<file path="config.mk">
export PLATFORM = asap7
export DESIGN_NAME = dcache_miss_queue
export DESIGN_NICKNAME = d
export VERILOG_FILES = /design/src/rtl/dcache_miss_queue.sv
export SDC_FILE = /design/constraint.sdc
export NUM_CORES = 1
export LEC_CHECK = 0
export ABC_AREA = 0
export BUFFER_PORTS_ARGS = -buffer_cell BUFx2_ASAP7_75t_R
export CAP_MARGIN = 10
export CORE_MARGIN = 1
export CORE_UTILIZATION = 40
export CORNER = TC
export DETAILED_ROUTE_END_ITERATION = 6
export GPL_TIMING_DRIVEN = 0
export HOLD_SLACK_MARGIN = 15.0
export PLACE_DENSITY_LB_ADDON = 0.25
export SYNTH_ARGS = -nofsm -noshare
export SYNTH_HDL_FRONTEND = slang
export SYNTH_SLANG_ARGS = --single-unit
</file>
<file path="constraint.sdc">
# times in ps, capacitances in fF
create_clock -name clk -period 580 [get_ports clk]
set_clock_uncertainty 20 [all_clocks]
set_input_delay 174 -clock clk [delete_from_list [all_inputs] [get_ports clk]]
set_output_delay 174 -clock clk [all_outputs]
set_load 5 [all_outputs]
</file>
<file path="src/rtl/dcache_miss_queue.sv">
// In-order miss-request FIFO feeding the dcache refill machine.
// The head entry is shown ahead from registered storage; overflow/underflow flags are sticky.
module dcache_miss_queue #(
   parameter int unsigned DATABITS = 32,
   parameter int unsigned ADDRBITS = 32,
   parameter int unsigned DEPTH    = 4,
   parameter int unsigned LVLBITS  = 3
) (
   input  logic                clk,
   input  logic                reset_n,
   input  logic [ADDRBITS-1:0] in_addr,
   input  logic [DATABITS-1:0] in_data,
   input  logic                in_rdreq,
   input  logic                in_wrreq,
   input  logic [1:0]          in_wordlen,
   input  logic                push,
   input  logic                pop,
   input  logic                clear,
   output logic [ADDRBITS-1:0] out_addr,
   output logic [DATABITS-1:0] out_data,
   output logic                out_rdreq,
   output logic                out_wrreq,
   output logic [1:0]          out_wordlen,
   output logic                not_empty,
   output logic                full,
   output logic [LVLBITS-1:0]  level,
   output logic                overflow,
   output logic                underflow
);

   localparam int unsigned PTRBITS = $clog2(DEPTH);

   logic [ADDRBITS-1:0] addr_mem    [DEPTH];
   logic [DATABITS-1:0] data_mem    [DEPTH];
   logic                rdreq_mem   [DEPTH];
   logic                wrreq_mem   [DEPTH];
   logic [1:0]          wordlen_mem [DEPTH];

   logic [PTRBITS-1:0] rd_ptr_q, rd_ptr_d;
   logic [PTRBITS-1:0] wr_ptr_q, wr_ptr_d;
   logic [LVLBITS-1:0] level_q, level_d;
   logic               overflow_q, overflow_d;
   logic               underflow_q, underflow_d;
   logic               req_valid, pop_ok, push_ok;

   assign not_empty = (level_q != '0);
   assign full      = (level_q == LVLBITS'(DEPTH));
   assign level     = level_q;
   assign overflow  = overflow_q;
   assign underflow = underflow_q;

   // A request with neither rd nor wr set is not a request at all.
   assign req_valid = push & (in_rdreq | in_wrreq);
   assign pop_ok    = pop & not_empty;
   // When full, a same-cycle pop frees the slot the push lands in.
   assign push_ok   = req_valid & (~full | pop_ok);

   always_comb begin
      rd_ptr_d    = rd_ptr_q;
      wr_ptr_d    = wr_ptr_q;
      level_d     = level_q;
      overflow_d  = overflow_q;
      underflow_d = underflow_q;
      if (clear) begin
         rd_ptr_d    = '0;
         wr_ptr_d    = '0;
         level_d     = '0;
         overflow_d  = 1'b0;
         underflow_d = 1'b0;
      end else begin
         if (pop_ok) rd_ptr_d = rd_ptr_q + PTRBITS'(1);
         if (push_ok) wr_ptr_d = wr_ptr_q + PTRBITS'(1);
         level_d = level_q + LVLBITS'(push_ok) - LVLBITS'(pop_ok);
         if (pop && !not_empty) underflow_d = 1'b1;
         if (req_valid && full && !pop_ok) overflow_d = 1'b1;
      end
   end

   always_ff @(posedge clk or negedge reset_n) begin
      if (!reset_n) begin
         rd_ptr_q    <= '0;
         wr_ptr_q    <= '0;
         level_q     <= '0;
         overflow_q  <= 1'b0;
         underflow_q <= 1'b0;
      end else begin
         rd_ptr_q    <= rd_ptr_d;
         wr_ptr_q    <= wr_ptr_d;
         level_q     <= level_d;
         overflow_q  <= overflow_d;
         underflow_q <= underflow_d;
      end
   end

   // Storage needs no reset: the output mux hides it while the queue is empty.
   always_ff @(posedge clk) begin
      if (push_ok && !clear) begin
         addr_mem[wr_ptr_q]    <= in_addr;
         data_mem[wr_ptr_q]    <= in_data;
         rdreq_mem[wr_ptr_q]   <= in_rdreq & ~in_wrreq;
         wrreq_mem[wr_ptr_q]   <= in_wrreq;
         wordlen_mem[wr_ptr_q] <= in_wordlen;
      end
   end

   always_comb begin
      out_addr    = '0;
      out_data    = '0;
      out_rdreq   = 1'b0;
      out_wrreq   = 1'b0;
      out_wordlen = '0;
      if (not_empty) begin
         out_addr    = addr_mem[rd_ptr_q];
         out_data    = data_mem[rd_ptr_q];
         out_rdreq   = rdreq_mem[rd_ptr_q];
         out_wrreq   = wrreq_mem[rd_ptr_q];
         out_wordlen = wordlen_mem[rd_ptr_q];
      end
   end

endmodule

</file>
; After elaboration in Yosys (flattened, before gate mapping)
; Memory sizes are Yosys's and may differ from the RTL's.
; Index checks and enable logic that the tools add are counted.
; Widths: inputs -> output; s select.
[totals]
register_bits = 9
ramBits = 272
inputBits = 73
out_inout_bits = 75
n_memories = 5
[mem_list]
columns = name, words, word_bits, rd, rd_ports_with_merged_regs, write_ports, line
row1 = addr_mem, 4, 32, 1, 0, 1, 33  ; logic [ADDRBITS-1:0] addr_mem [DEPTH];
row2 = data_mem, 4, 32, 1, 0, 1, 34  ; logic [DATABITS-1:0] data_mem [DEPTH];
row3 = wordlen_mem, 4, 2, 1, 0, 1, 37  ; logic [1:0] wordlen_mem [DEPTH];
row4 = rdreq_mem, 4, 1, 1, 0, 1, 35  ; logic rdreq_mem [DEPTH];
row5 = wrreq_mem, 4, 1, 1, 0, 1, 36  ; logic wrreq_mem [DEPTH];
[classes]
add_sub_neg = 4
n_eq_ne = 1
muxes = 16
n_bitwise = 8
reduce_logical = 12
[ops]
columns = cell, n
row1 = $mux 32, 2
row2 = $mux 2, 5
row3 = $mux 1, 8
row4 = $reduce_bool 2->1, 4
row5 = $add 2x1->2 const B, 2
row6 = $and 1x1->1, 4
row7 = $logic_and 1x1->1, 4
row8 = $add 3x1->3, 1
row9 = $eq 3x3->1 const B, 1
row10 = $logic_not 1->1, 3
row11 = $mux 3, 1
row12 = $reduce_bool 3->1, 1
row13 = $sub 3x1->3, 1
row14 = $not 1->1, 2
row15 = $or 1x1->1, 2

; Logic depth before layout (Yosys ltp)
; Gate-level depths: netlist of run 1.
[logic_depth]
word_depth = 7
depth_mapped = 8

; Least setup slack after synthesis of run 1
; No wires, ideal clock.
[synth_path]
path_type = reg-to-output
from = reg rd_ptr_q[0]
to = out out_addr[18]
arrival_ps = 245.6
t_required_ps = 386.0
path_slack_ps = 140.4
path_stages_with_launch = 8
n_path_buf = 3
cell_sequence = DFFASRHQNx1 -> BUFx2 -> INVx2 -> BUFx2 -> BUFx3 -> NAND2x1 -> OA211x2 -> OA21x2
[synth_between]
elab_chain_len = 2
[synth_rtl]
columns = item, line
row1 = "start, declared", 39  ; logic [PTRBITS-1:0] rd_ptr_q, rd_ptr_d;
row2 = "start signal, assigned", 87  ; rd_ptr_q <= rd_ptr_d;
row3 = $mem_v2 4x32, n/a
row4 = $mux 32, 112  ; if (not_empty) begin
row5 = "end, declared", 19  ; output logic [ADDRBITS-1:0] out_addr,
; No other way between the ends.

; Worst setup path after layout of run 1
[layout_path]
from = reg rd_ptr_q[0]
to = out out_addr[22]
; The elaborated chain is that of the path after synthesis.

==> impl_metrics.json, run 1 <==
{
  "finalCritPeriodShare": 0.9657,
  "synth_cells": 1493,
  "p_leak_nw": 185.6,
  "dr.pass1.iters": 4,
  "p_per_area_nw_per_um2": 13130,
  "drt_iter0_markers": 252,
  "hold_viol_final": 0,
  "worst_pin_slew_ps": 92.24,
  "cts_buffers": 17,
  "vias": 14080,
  "grt_pass1_wl_mm": 7.284,
  "critPathRequiredTime_ps": 386,
  "switchingPower_w": 0.0009795,
  "h-tree-depth": 1,
  "vias_per_cell": 7.663,
  "worst_setup_path_end_kind": "primary output",
  "setup-tns-final_ps": 0,
  "synth_seq_cells": 281,
  "ir_worst_vdd_mv": 5.967,
  "setup_viol": 0,
  "status": "finished clean",
  "cts_buffer_depth": 3,
  "relSlewSlack": 0.7117,
  "drv_cap": 0,
  "hpwl_mm": 3.474,
  "area_growth_pct": 11.79,
  "async_flop_share": 0.03203,
  "m3_length_mm": 2.360,
  "synth-main-ff-cell": "DFFHQNx1",
  "wl_per_cell_um": 2.686,
  "rrSetupSlack_ps": 209,
  "root_buffer": "BUFx8",
  "grt_pass1_vias": 12630,
  "grt-ovfl-total": 0,
  "core_area_um2": 470.1,
  "crit_end": "out_addr[22]",
  "clock.fmax_mhz": 1785,
  "syn_area_um2": 190.5,
  "ios": 148,
  "yosys_warnings": 1,
  "seq_power_share": 0.410,
  "drc": 0,
  "routed_wl_mm": 4.935,
  "worst_ep_arrival_time_ps": 366,
  "combPwrFrac": 0.439,
  "syn_area_per_cell_um2": 0.1276,
  "slew_viol_final": 0,
  "gr-usage-all-layers": 0.1021,
  "hold_class": "flip-flop to flip-flop",
  "power.internal_w": 0.001816,
  "cts_tree": "done",
  "dieArea_um2": 567.5,
  "fin_crit_ps": 560.1,
  "clkSlewWorstSetupHoldPaths_ps": 18,
  "fill_cells": 2433,
  "yosysSeqAreaShare": 0.4343,
  "cts_hold_buf": 0,
  "gp_congestion": 0.5548,
  "ant_nets": 0,
  "ys_types": 28,
  "critPathKind": "flip-flop to primary output",
  "die_w_um": 23.82,
  "p_clk_frac": 0.151,
  "drive_gt1_frac": 0.3685,
  "antenna_cells": 0,
  "reg2reg_depth": 7,
  "wl_m4_um": 443,
  "grt_max_degree": 25,
  "crit_fanout": 10,
  "initial_core_util": 0.4052,
  "rows": 80,
  "port_buffers": 146,
  "r2r_end": "level[2]",
  "cp-startpoint": "rd_ptr_q[0]",
  "critPathLaunchType": "flip-flop",
  "wl_m2_mm": 1.987,
  "rsz0062_at_grt": "false",
  "nets": 1741,
  "switching_share": 0.3504,
  "final_core_util": 0.4530,
  "timing.rr.start": "level[1]",
  "numClockSinks": 281,
  "clock_latency_ps": 86,
  "fp.dieH_um": 23.82
}
## worst min-delay path by stage
stage	from	end	slack, ps	cells past startpoint
after global routing	rdreq_mem[3]	rdreq_mem[3]	34	1
after floorplan	rdreq_mem[3]	rdreq_mem[3]	30	1
after detailed placement	rdreq_mem[3]	rdreq_mem[3]	32	1
after global placement	rdreq_mem[3]	rdreq_mem[3]	32	1
final	rdreq_mem[3]	rdreq_mem[3]	31	1
after CTS	rdreq_mem[3]	rdreq_mem[3]	32	1
## cell usage after synthesis (2+ instances only)
cell type,number,area share
AND3x1,71,0.033
BUFx2,103,0.039
INVx1,148,0.034
INVx2,2,0.00061
XNOR2x2,5,0.0042
AO21x2,10,0.0054
DFFASRHQNx1,9,0.018
AOI21x1,69,0.042
OR2x2,2,0.00092
BUFx3,20,0.0092
OA211x2,138,0.085
BUFx6f,9,0.0069
OA21x2,141,0.076
AO21x1,191,0.088
NOR2x1,72,0.033
NAND2x2,2,0.0015
DFFHQNx1,272,0.42
OR3x1,70,0.032
OAI21x1,5,0.0031
NAND2x1,141,0.065
BUFx4f,3,0.0018
AND2x2,4,0.0018
## power groups by stage
| stage | clock (W) | sequential (W) | combinational (W) |
|---|---|---|---|
| after floorplan | 0 | 0.00116 | 0.000989 |
| after global placement | 0 | 0.00117 | 0.00122 |
| after detailed placement | 0 | 0.00117 | 0.00122 |
| after CTS | 0.000426 | 0.00115 | 0.00123 |
| after global routing | 0.000443 | 0.00116 | 0.00129 |
| final | 0.000422 | 0.00115 | 0.00123 |
## critical path, stage by stage (launching register included)
cell and delay [ps]:
DFFASRHQNx1 56, BUFx3 32, INVx4 20, BUFx4f 32, BUFx6f 30, NAND2x1 11
OA211x2 35, OA21x2 25, BUFx2 27
## what timing repair did
item	in CTS	in global routing
resized for setup	7	3
endpoints found under the hold margin	0	0
setup buffers	1	0
pin swaps	0	0
endpoints found under the setup margin	60	46
## flip-flops by register name, summed over array words and instances (netlist names)
register / flops
wrreq_mem: 4
wordlen_mem: 8
rd_ptr_q: 2
wr_ptr_q: 2
data_mem: 128
level: 3
underflow: 1
overflow: 1
rdreq_mem: 4
addr_mem: 128
## cells by family after synthesis
family | share of synthesized area
compound gates | 0.2984
simple gates | 0.1698
buf+inv | 0.09192
flops | 0.4343
xor+xnor | 0.004210
fa+ha+maj | 0.001072
other cells | 0.0002296
## per-layer routing
layer | up-vias | share of wire | track usage
M1 | 5374 | - | -
M2 | 7790 | 0.40 | 0.2487
M3 | 793 | 0.48 | 0.2077
M4 | 120 | 0.090 | 0.02090
M5 | 0 | 0.029 | 0.01882
M6 | 0 | 0 | 0
M7 | - | 0 | 0
## metrics by stage
step / instance area, µm² / instances / hold WS [ps] / worst slack (ps) / total power [W]
2_1_floorplan: 190.8 / 1501 / 30.46 / 140.4 / 0.002145
6_report: 212.9 / 1837 / 31.49 / 19.92 / 0.002795
5_1_grt: 212.9 / 1837 / 33.95 / 5.224 / 0.002884
3_5_place_dp: 206.1 / 1807 / 32.24 / 65.94 / 0.002390
3_3_place_gp: 206.1 / 1807 / 31.81 / 63.28 / 0.002383
4_1_cts: 212.8 / 1837 / 32.23 / 2.542 / 0.002805
## final cells by class
cell class | count | area (µm²) | share of cell area
Sequential cell | 281 | 82.73 | 0.3885
Tap cell | 160 | 4.666 | 0.02191
Timing Repair Buffer | 147 | 10.73 | 0.05039
Multi-Input combinational cell | 926 | 90.34 | 0.4242
Tie cell | 9 | 0.3937 | 0.001849
Clock inverter | 4 | 0.3208 | 0.001506
Buffer | 135 | 11.05 | 0.05190
Clock buffer | 25 | 6.080 | 0.02855
Inverter | 150 | 6.634 | 0.03115
## placed cells by master (no fill, tap or decap)
cell         count
AO21x1         191
AND2x2           4
OA21x2         141
OA211x2        138
OAI21x1          5
INVx3            3
INVx5            1
BUFx16f         14
NOR3x1           1
AOI21x1         69
INVx2            2
BUFx10           2
TIEHIx1          9
NOR2x1          72
INVx1          147
BUFx8            3
NAND2x1        141
OR4x1            1
NAND3x2          1
OR2x2            2
BUFx2          247
AND2x4           1
FAx1             1
NAND2x2          2
BUFx4f           9
OR3x1           70
INVx4            1
XNOR2x2          5
AND3x1          71
AO21x2          10
DFFASRHQNx1      9
BUFx3           22
BUFx6f          10
DFFHQNx1       272
No activity file was read; power rests on OpenSTA's default activity.
==> inputs of run 2 (changes only) <==
==> constraint.sdc (replaced) <==
# times in ps, capacitances in fF
create_clock -name clk -period 580 [get_ports clk]
set_clock_uncertainty 20 [all_clocks]
set_input_delay 58 -clock clk [delete_from_list [all_inputs] [get_ports clk]]
set_output_delay 58 -clock clk [all_outputs]
set_load 5 [all_outputs]
==> run 2 against run 1 <==
Worst hold slack got worse by 13 ps. Critical path type unchanged. Count of clock-buffer cells in the layout unchanged. Non-clock buffer count increased by 269. Clock power about the same. Utilization increased by 4.1 points. Routed wire length increased by 4.2%. Design area increased by 9.1%. Global-route usage increased by 0.52 points. Register-to-register slack got worse by 20 ps.
==> impl_metrics.json, run 2 (same netlist as run 1, synthesis figures left out) <==
{
  "cts_buffers": 17,
  "hold_viol_final": 0,
  "whs_ps": 18.57,
  "drc": 0,
  "ir_worst_vdd_mv": 6.017,
  "use_m2": 0.2527,
  "cts_buffer_depth": 3,
  "core_area_um2": 470.1,
  "hold_class": "input pin to flip-flop",
  "fin_ws_ps": 86.47,
  "grt_busiest_layer": "M2",
  "clkSlewWorstSetupHoldPaths_ps": 16,
  "drt_iter0_markers": 262,
  "root_buffer": "BUFx8",
  "grt_pass1_wl_mm": 7.736,
  "routed_wl_mm": 5.144,
  "h-tree-depth": 1,
  "port_buffers": 146,
  "rsz0062_at_grt": "false",
  "report.power.total_w": 0.002862,
  "grt-ovfl-total": 0,
  "initial_core_util": 0.4052,
  "dieArea_um2": 567.5,
  "worst_setup_path_end_kind": "primary output",
  "critPathLaunchType": "flip-flop",
  "antenna_cells": 0,
  "gr-usage-all-layers": 0.1073,
  "crit_fanout": 10,
  "hpwl_mm": 3.474,
  "mostFrequentLayoutCells": "520 x BUFx2, 272 x DFFHQNx1, 191 x AO21x1",
  "m4_usage": 0.02351,
  "numClockSinks": 281,
  "ant_nets": 0,
  "drive_gt1_frac": 0.4548,
  "critPathKind": "flip-flop to primary output",
  "area_growth_pct": 21.91,
  "dp_cells": 1807,
  "vias": 15300,
  "gp_congestion": 0.5548,
  "vias_per_cell": 7.263,
  "clock_latency_ps": 87,
  "ios": 148,
  "clock.fmax_mhz": 2026,
  "setup_viol": 0,
  "final_common_cell": "BUFx2",
  "slew_viol_final": 0,
  "place_ws_ps": 181.9,
  "relSlewSlack": 0.6240,
  "p_leak_nw": 204.4,
  "grt_pass1_vias": 14140,
  "critPathRequiredTime_ps": 502,
  "drv_cap": 0,
  "fp.dieH_um": 23.82,
  "status": "finished clean",
  "rows": 80,
  "grt_use_m3": 0.2266,
  "finalCritPeriodShare": 0.8509,
  "nets": 2010,
  "final_cells": 2106,
  "worst_ep_arrival_time_ps": 416,
  "die_w_um": 23.82,
  "grt_max_degree": 25,
  "setup-tns-final_ps": 0,
  "wl_per_cell_um": 2.443,
  "cts_tree": "done",
  "fin_crit_ps": 493.5,
  "p_per_area_nw_per_um2": 12320,
  "top_regs": "addr_mem (128), data_mem (128), wordlen_mem (8)",
  "worst_pin_slew_ps": 120.3,
  "dr.pass1.iters": 4
}
## run 2: changes by cell type in the layout (fill, tap and decap cells not counted), sizes merged
cell | previous run | this run
BUF | 307 | 576
## run 2: cell type report
type	instances	area [µm²]
multi-input cells	926	90.21
inverters	150	6.590
plain buffers	135	10.92
clock inverters	4	0.3208
tie cells	9	0.3937
well taps	160	4.666
clock buffers	25	6.080
repair buffers	416	30.33
flip-flops and latches	281	82.73
fillers	2517	237.8
## run 2: where the power goes
part,switching [W],internal (W),total (W)
Combinational,0.000665,0.000629,0.00129
Sequential,0.000129,0.00102,0.00115
Clock,0.000205,0.000218,0.000423
## run 2: what timing repair did
| item | CTS | global route |
|---|---|---|
| endpoints found under the hold margin | 290 | 3 |
| setup buffers | 0 | 0 |
| gates resized for setup | 0 | 0 |
| hold buffers | 268 | 2 |
## run 2: critical path: stages (launching register included)
cell,delay [ps]
DFFASRHQNx1,91
INVx1,50
BUFx2,47
BUFx2,39
OA211x2,44
OA21x2,27
BUFx2,28
## run 2: per-layer routing
metal / wire length, µm / up-vias / share of wire
M2: 1994 / 8402 / 0.39
M4: 484 / 120 / 0.094
M6: 0 / 0 / 0
M5: 118 / 0 / 0.023
M1: - / 5913 / -
M7: 0 / - / 0
M3: 2546 / 860 / 0.49
## run 2: path summary, 6_finish.rpt
| check | from | to | slack (ps) | cells past startpoint |
|---|---|---|---|---|
| worst max-delay path | rd_ptr_q[1] | out_addr[8] | 86 | 6 |
| worst min-delay path | in_data[12] | data_mem[0][12] | 19 | 4 |
| worst max register to register | level[1] | level[2] | 190 | 7 |
| worst min register to register | rdreq_mem[3] | rdreq_mem[3] | 31 | 1 |
| max in group asynchronous | reset_n | rd_ptr_q[0] | 492 | 6 |
| min in group asynchronous | reset_n | level[0] | 24 | 6 |
## run 2: per-stage QoR
stage | area [µm²] | utilization
2_1_floorplan | 190.8 | -
3_3_place_gp | 206.1 | 0.4386
3_5_place_dp | 206.1 | 0.4386
4_1_cts | 232.1 | 0.4937
5_1_grt | 232.2 | 0.4940
6_report | 232.2 | 0.4940
==> inputs of run 3 (changes only) <==
==> constraint.sdc (replaced) <==
# times in ps, capacitances in fF
create_clock -name clk -period 590 [get_ports clk]
set_clock_uncertainty 20 [all_clocks]
set_input_delay 59 -clock clk [delete_from_list [all_inputs] [get_ports clk]]
set_output_delay 59 -clock clk [all_outputs]
set_load 5 [all_outputs]
==> run 3 against run 2 <==
Utilization is 0.19 points lower. First-iteration DRC count is 6.9% lower. Combinational power hardly changed. Total power is 1.9% lower. Non-clock buffer count is 12 lower. Register-to-register slack better by 8 ps. Die area stayed put. Global-route usage hardly changed. Sequential cell count stayed put. Via count is 0.22% lower. Critical path depth stayed put. Critical endpoint is now out_addr[11].
==> impl_metrics.json, run 3 (same netlist as run 1, synthesis figures left out) <==
{
  "root_buffer": "BUFx8",
  "final_core_util": 0.4922,
  "postCtsSetupBuffers": 0,
  "top_regs": "addr_mem (128), data_mem (128), wordlen_mem (8)",
  "initial_core_util": 0.4052,
  "relSlewSlack": 0.6122,
  "gr-usage-all-layers": 0.1077,
  "grt_busiest_layer": "M2",
  "rows": 80,
  "drive_gt1_frac": 0.4514,
  "fp.dieH_um": 23.82,
  "p_leak_nw": 203.4,
  "clkSlewWorstSetupHoldPaths_ps": 17,
  "core_area_um2": 470.1,
  "fin_crit_ps": 492.1,
  "wl_m4_um": 486,
  "ir_worst_vdd_mv": 5.916,
  "use_m2": 0.2534,
  "grt_pass1_vias": 14090,
  "grt-ovfl-total": 0,
  "min-delay-start": "in_data[21]",
  "report.power.total_w": 0.002808,
  "worst_ep_arrival_time_ps": 413,
  "wl_m2_mm": 2.003,
  "status": "finished clean",
  "critPathKind": "flip-flop to primary output",
  "clock_latency_ps": 86,
  "dieArea_um2": 567.5,
  "h-tree-depth": 1,
  "setup_viol": 0,
  "die_w_um": 23.82,
  "slew_viol_final": 0,
  "cts_buffer_depth": 3,
  "p_per_area_nw_per_um2": 12140,
  "worst_pin_slew_ps": 124.1,
  "grt_use_m3": 0.2276,
  "critPathRequiredTime_ps": 511,
  "timing.rr.start": "level[1]",
  "clock.fmax_mhz": 2032,
  "hold_viol_final": 0,
  "gp_congestion": 0.5548,
  "m3_length_mm": 2.554,
  "antenna_cells": 0,
  "port_buffers": 146,
  "finalCritPeriodShare": 0.8340,
  "vias_per_cell": 7.288,
  "drc": 0,
  "mostFrequentLayoutCells": "508 x BUFx2, 272 x DFFHQNx1, 191 x AO21x1",
  "crit_fanout": 10,
  "rsz0062_at_grt": "false",
  "worst_setup_path_end_kind": "primary output",
  "drt_iter0_markers": 244,
  "routed_wl_mm": 5.167,
  "hold_class": "input pin to flip-flop",
  "cp-startpoint": "rd_ptr_q[1]",
  "wl_per_cell_um": 2.468,
  "fill_cells": 2522,
  "ios": 148,
  "grt_pass1_wl_mm": 7.753,
  "final_common_cell": "BUFx2",
  "hpwl_mm": 3.474,
  "dr.pass1.iters": 4,
  "grt_max_degree": 25,
  "post_cts_resized": 0,
  "vias": 15260,
  "cts_buffers": 17,
  "m4_usage": 0.02365,
  "setup-tns-final_ps": 0,
  "cts_tree": "done",
  "critPathLaunchType": "flip-flop",
  "ant_nets": 0,
  "area_growth_pct": 21.45,
  "nets": 1998,
  "drv_cap": 0,
  "numClockSinks": 281
}
[run 3: cell count changes in the layout (fill, tap and decap cells not counted), sizes merged]
| cell | change |
|---|---|
| BUF | -12 |
[run 3: path summary, 6_finish.rpt]
check                                  end  slack [ps]  cells after the start
max                           out_addr[11]          98                      6
min                        data_mem[2][21]          17                      4
max reg2reg                       level[2]         198                      7
min reg2reg                   rdreq_mem[3]          31                      1
max in group asynchronous      rd_ptr_q[0]         500                      6
min in group asynchronous         level[0]          25                      6
[run 3: worst max-delay path, cell delays in order (launching register included)]
cell and delay (ps):
DFFASRHQNx1 90, INVx1 50, BUFx2 46, BUFx2 39, OA211x2 43, OA21x2 27
BUFx2 29
[run 3: per-stage QoR]
| step | area [µm²] | hold slack, ps | std cells | worst slack, ps |
|---|---|---|---|---|
| 2_1_floorplan | 190.8 | 17.84 | 1501 | 249.8 |
| 3_5_place_dp | 206.1 | 32.24 | 1807 | 190.9 |
| 4_1_cts | 231.2 | 15.00 | 2092 | 95.08 |
| 6_report | 231.4 | 17.30 | 2094 | 97.92 |
| 3_3_place_gp | 206.1 | 31.81 | 1807 | 188.3 |
| 5_1_grt | 231.4 | 15.41 | 2094 | 82.61 |
[run 3: area by class of cell]
cell class,instances,area [µm²],share of cell area
Sequential cell,281,82.73,0.3576
Timing Repair Buffer,404,29.45,0.1273
Tap cell,160,4.666,0.02017
Buffer,135,10.92,0.04720
Multi-Input combinational cell,926,90.21,0.3899
Inverter,150,6.590,0.02849
Clock buffer,25,6.080,0.02628
Tie cell,9,0.3937,0.001702
Clock inverter,4,0.3208,0.001386
[run 3: routing by layer]
| layer | up-vias | part of all wire |
|---|---|---|
| M1 | 5889 | - |
| M2 | 8365 | 0.39 |
| M3 | 882 | 0.49 |
| M4 | 126 | 0.094 |
| M5 | 0 | 0.024 |
| M6 | 0 | 0 |
| M7 | - | 0 |
[run 3: timing repair]
action                     CTS  global route
hold buffers               256             2
hold endpoints to repair   290             2
setup endpoints to repair    0             0
[run 3: power by group]
group | total, W | leakage [nW] | switching [W] | internal [W]
clock | 0.000416 | 9.60 | 0.000201 | 0.000215
combinational | 0.00127 | 130 | 0.000652 | 0.000613
sequential | 0.00113 | 63.3 | 0.000127 | 0.000999
total | 0.00281 | 203 | 0.000981 | 0.00183
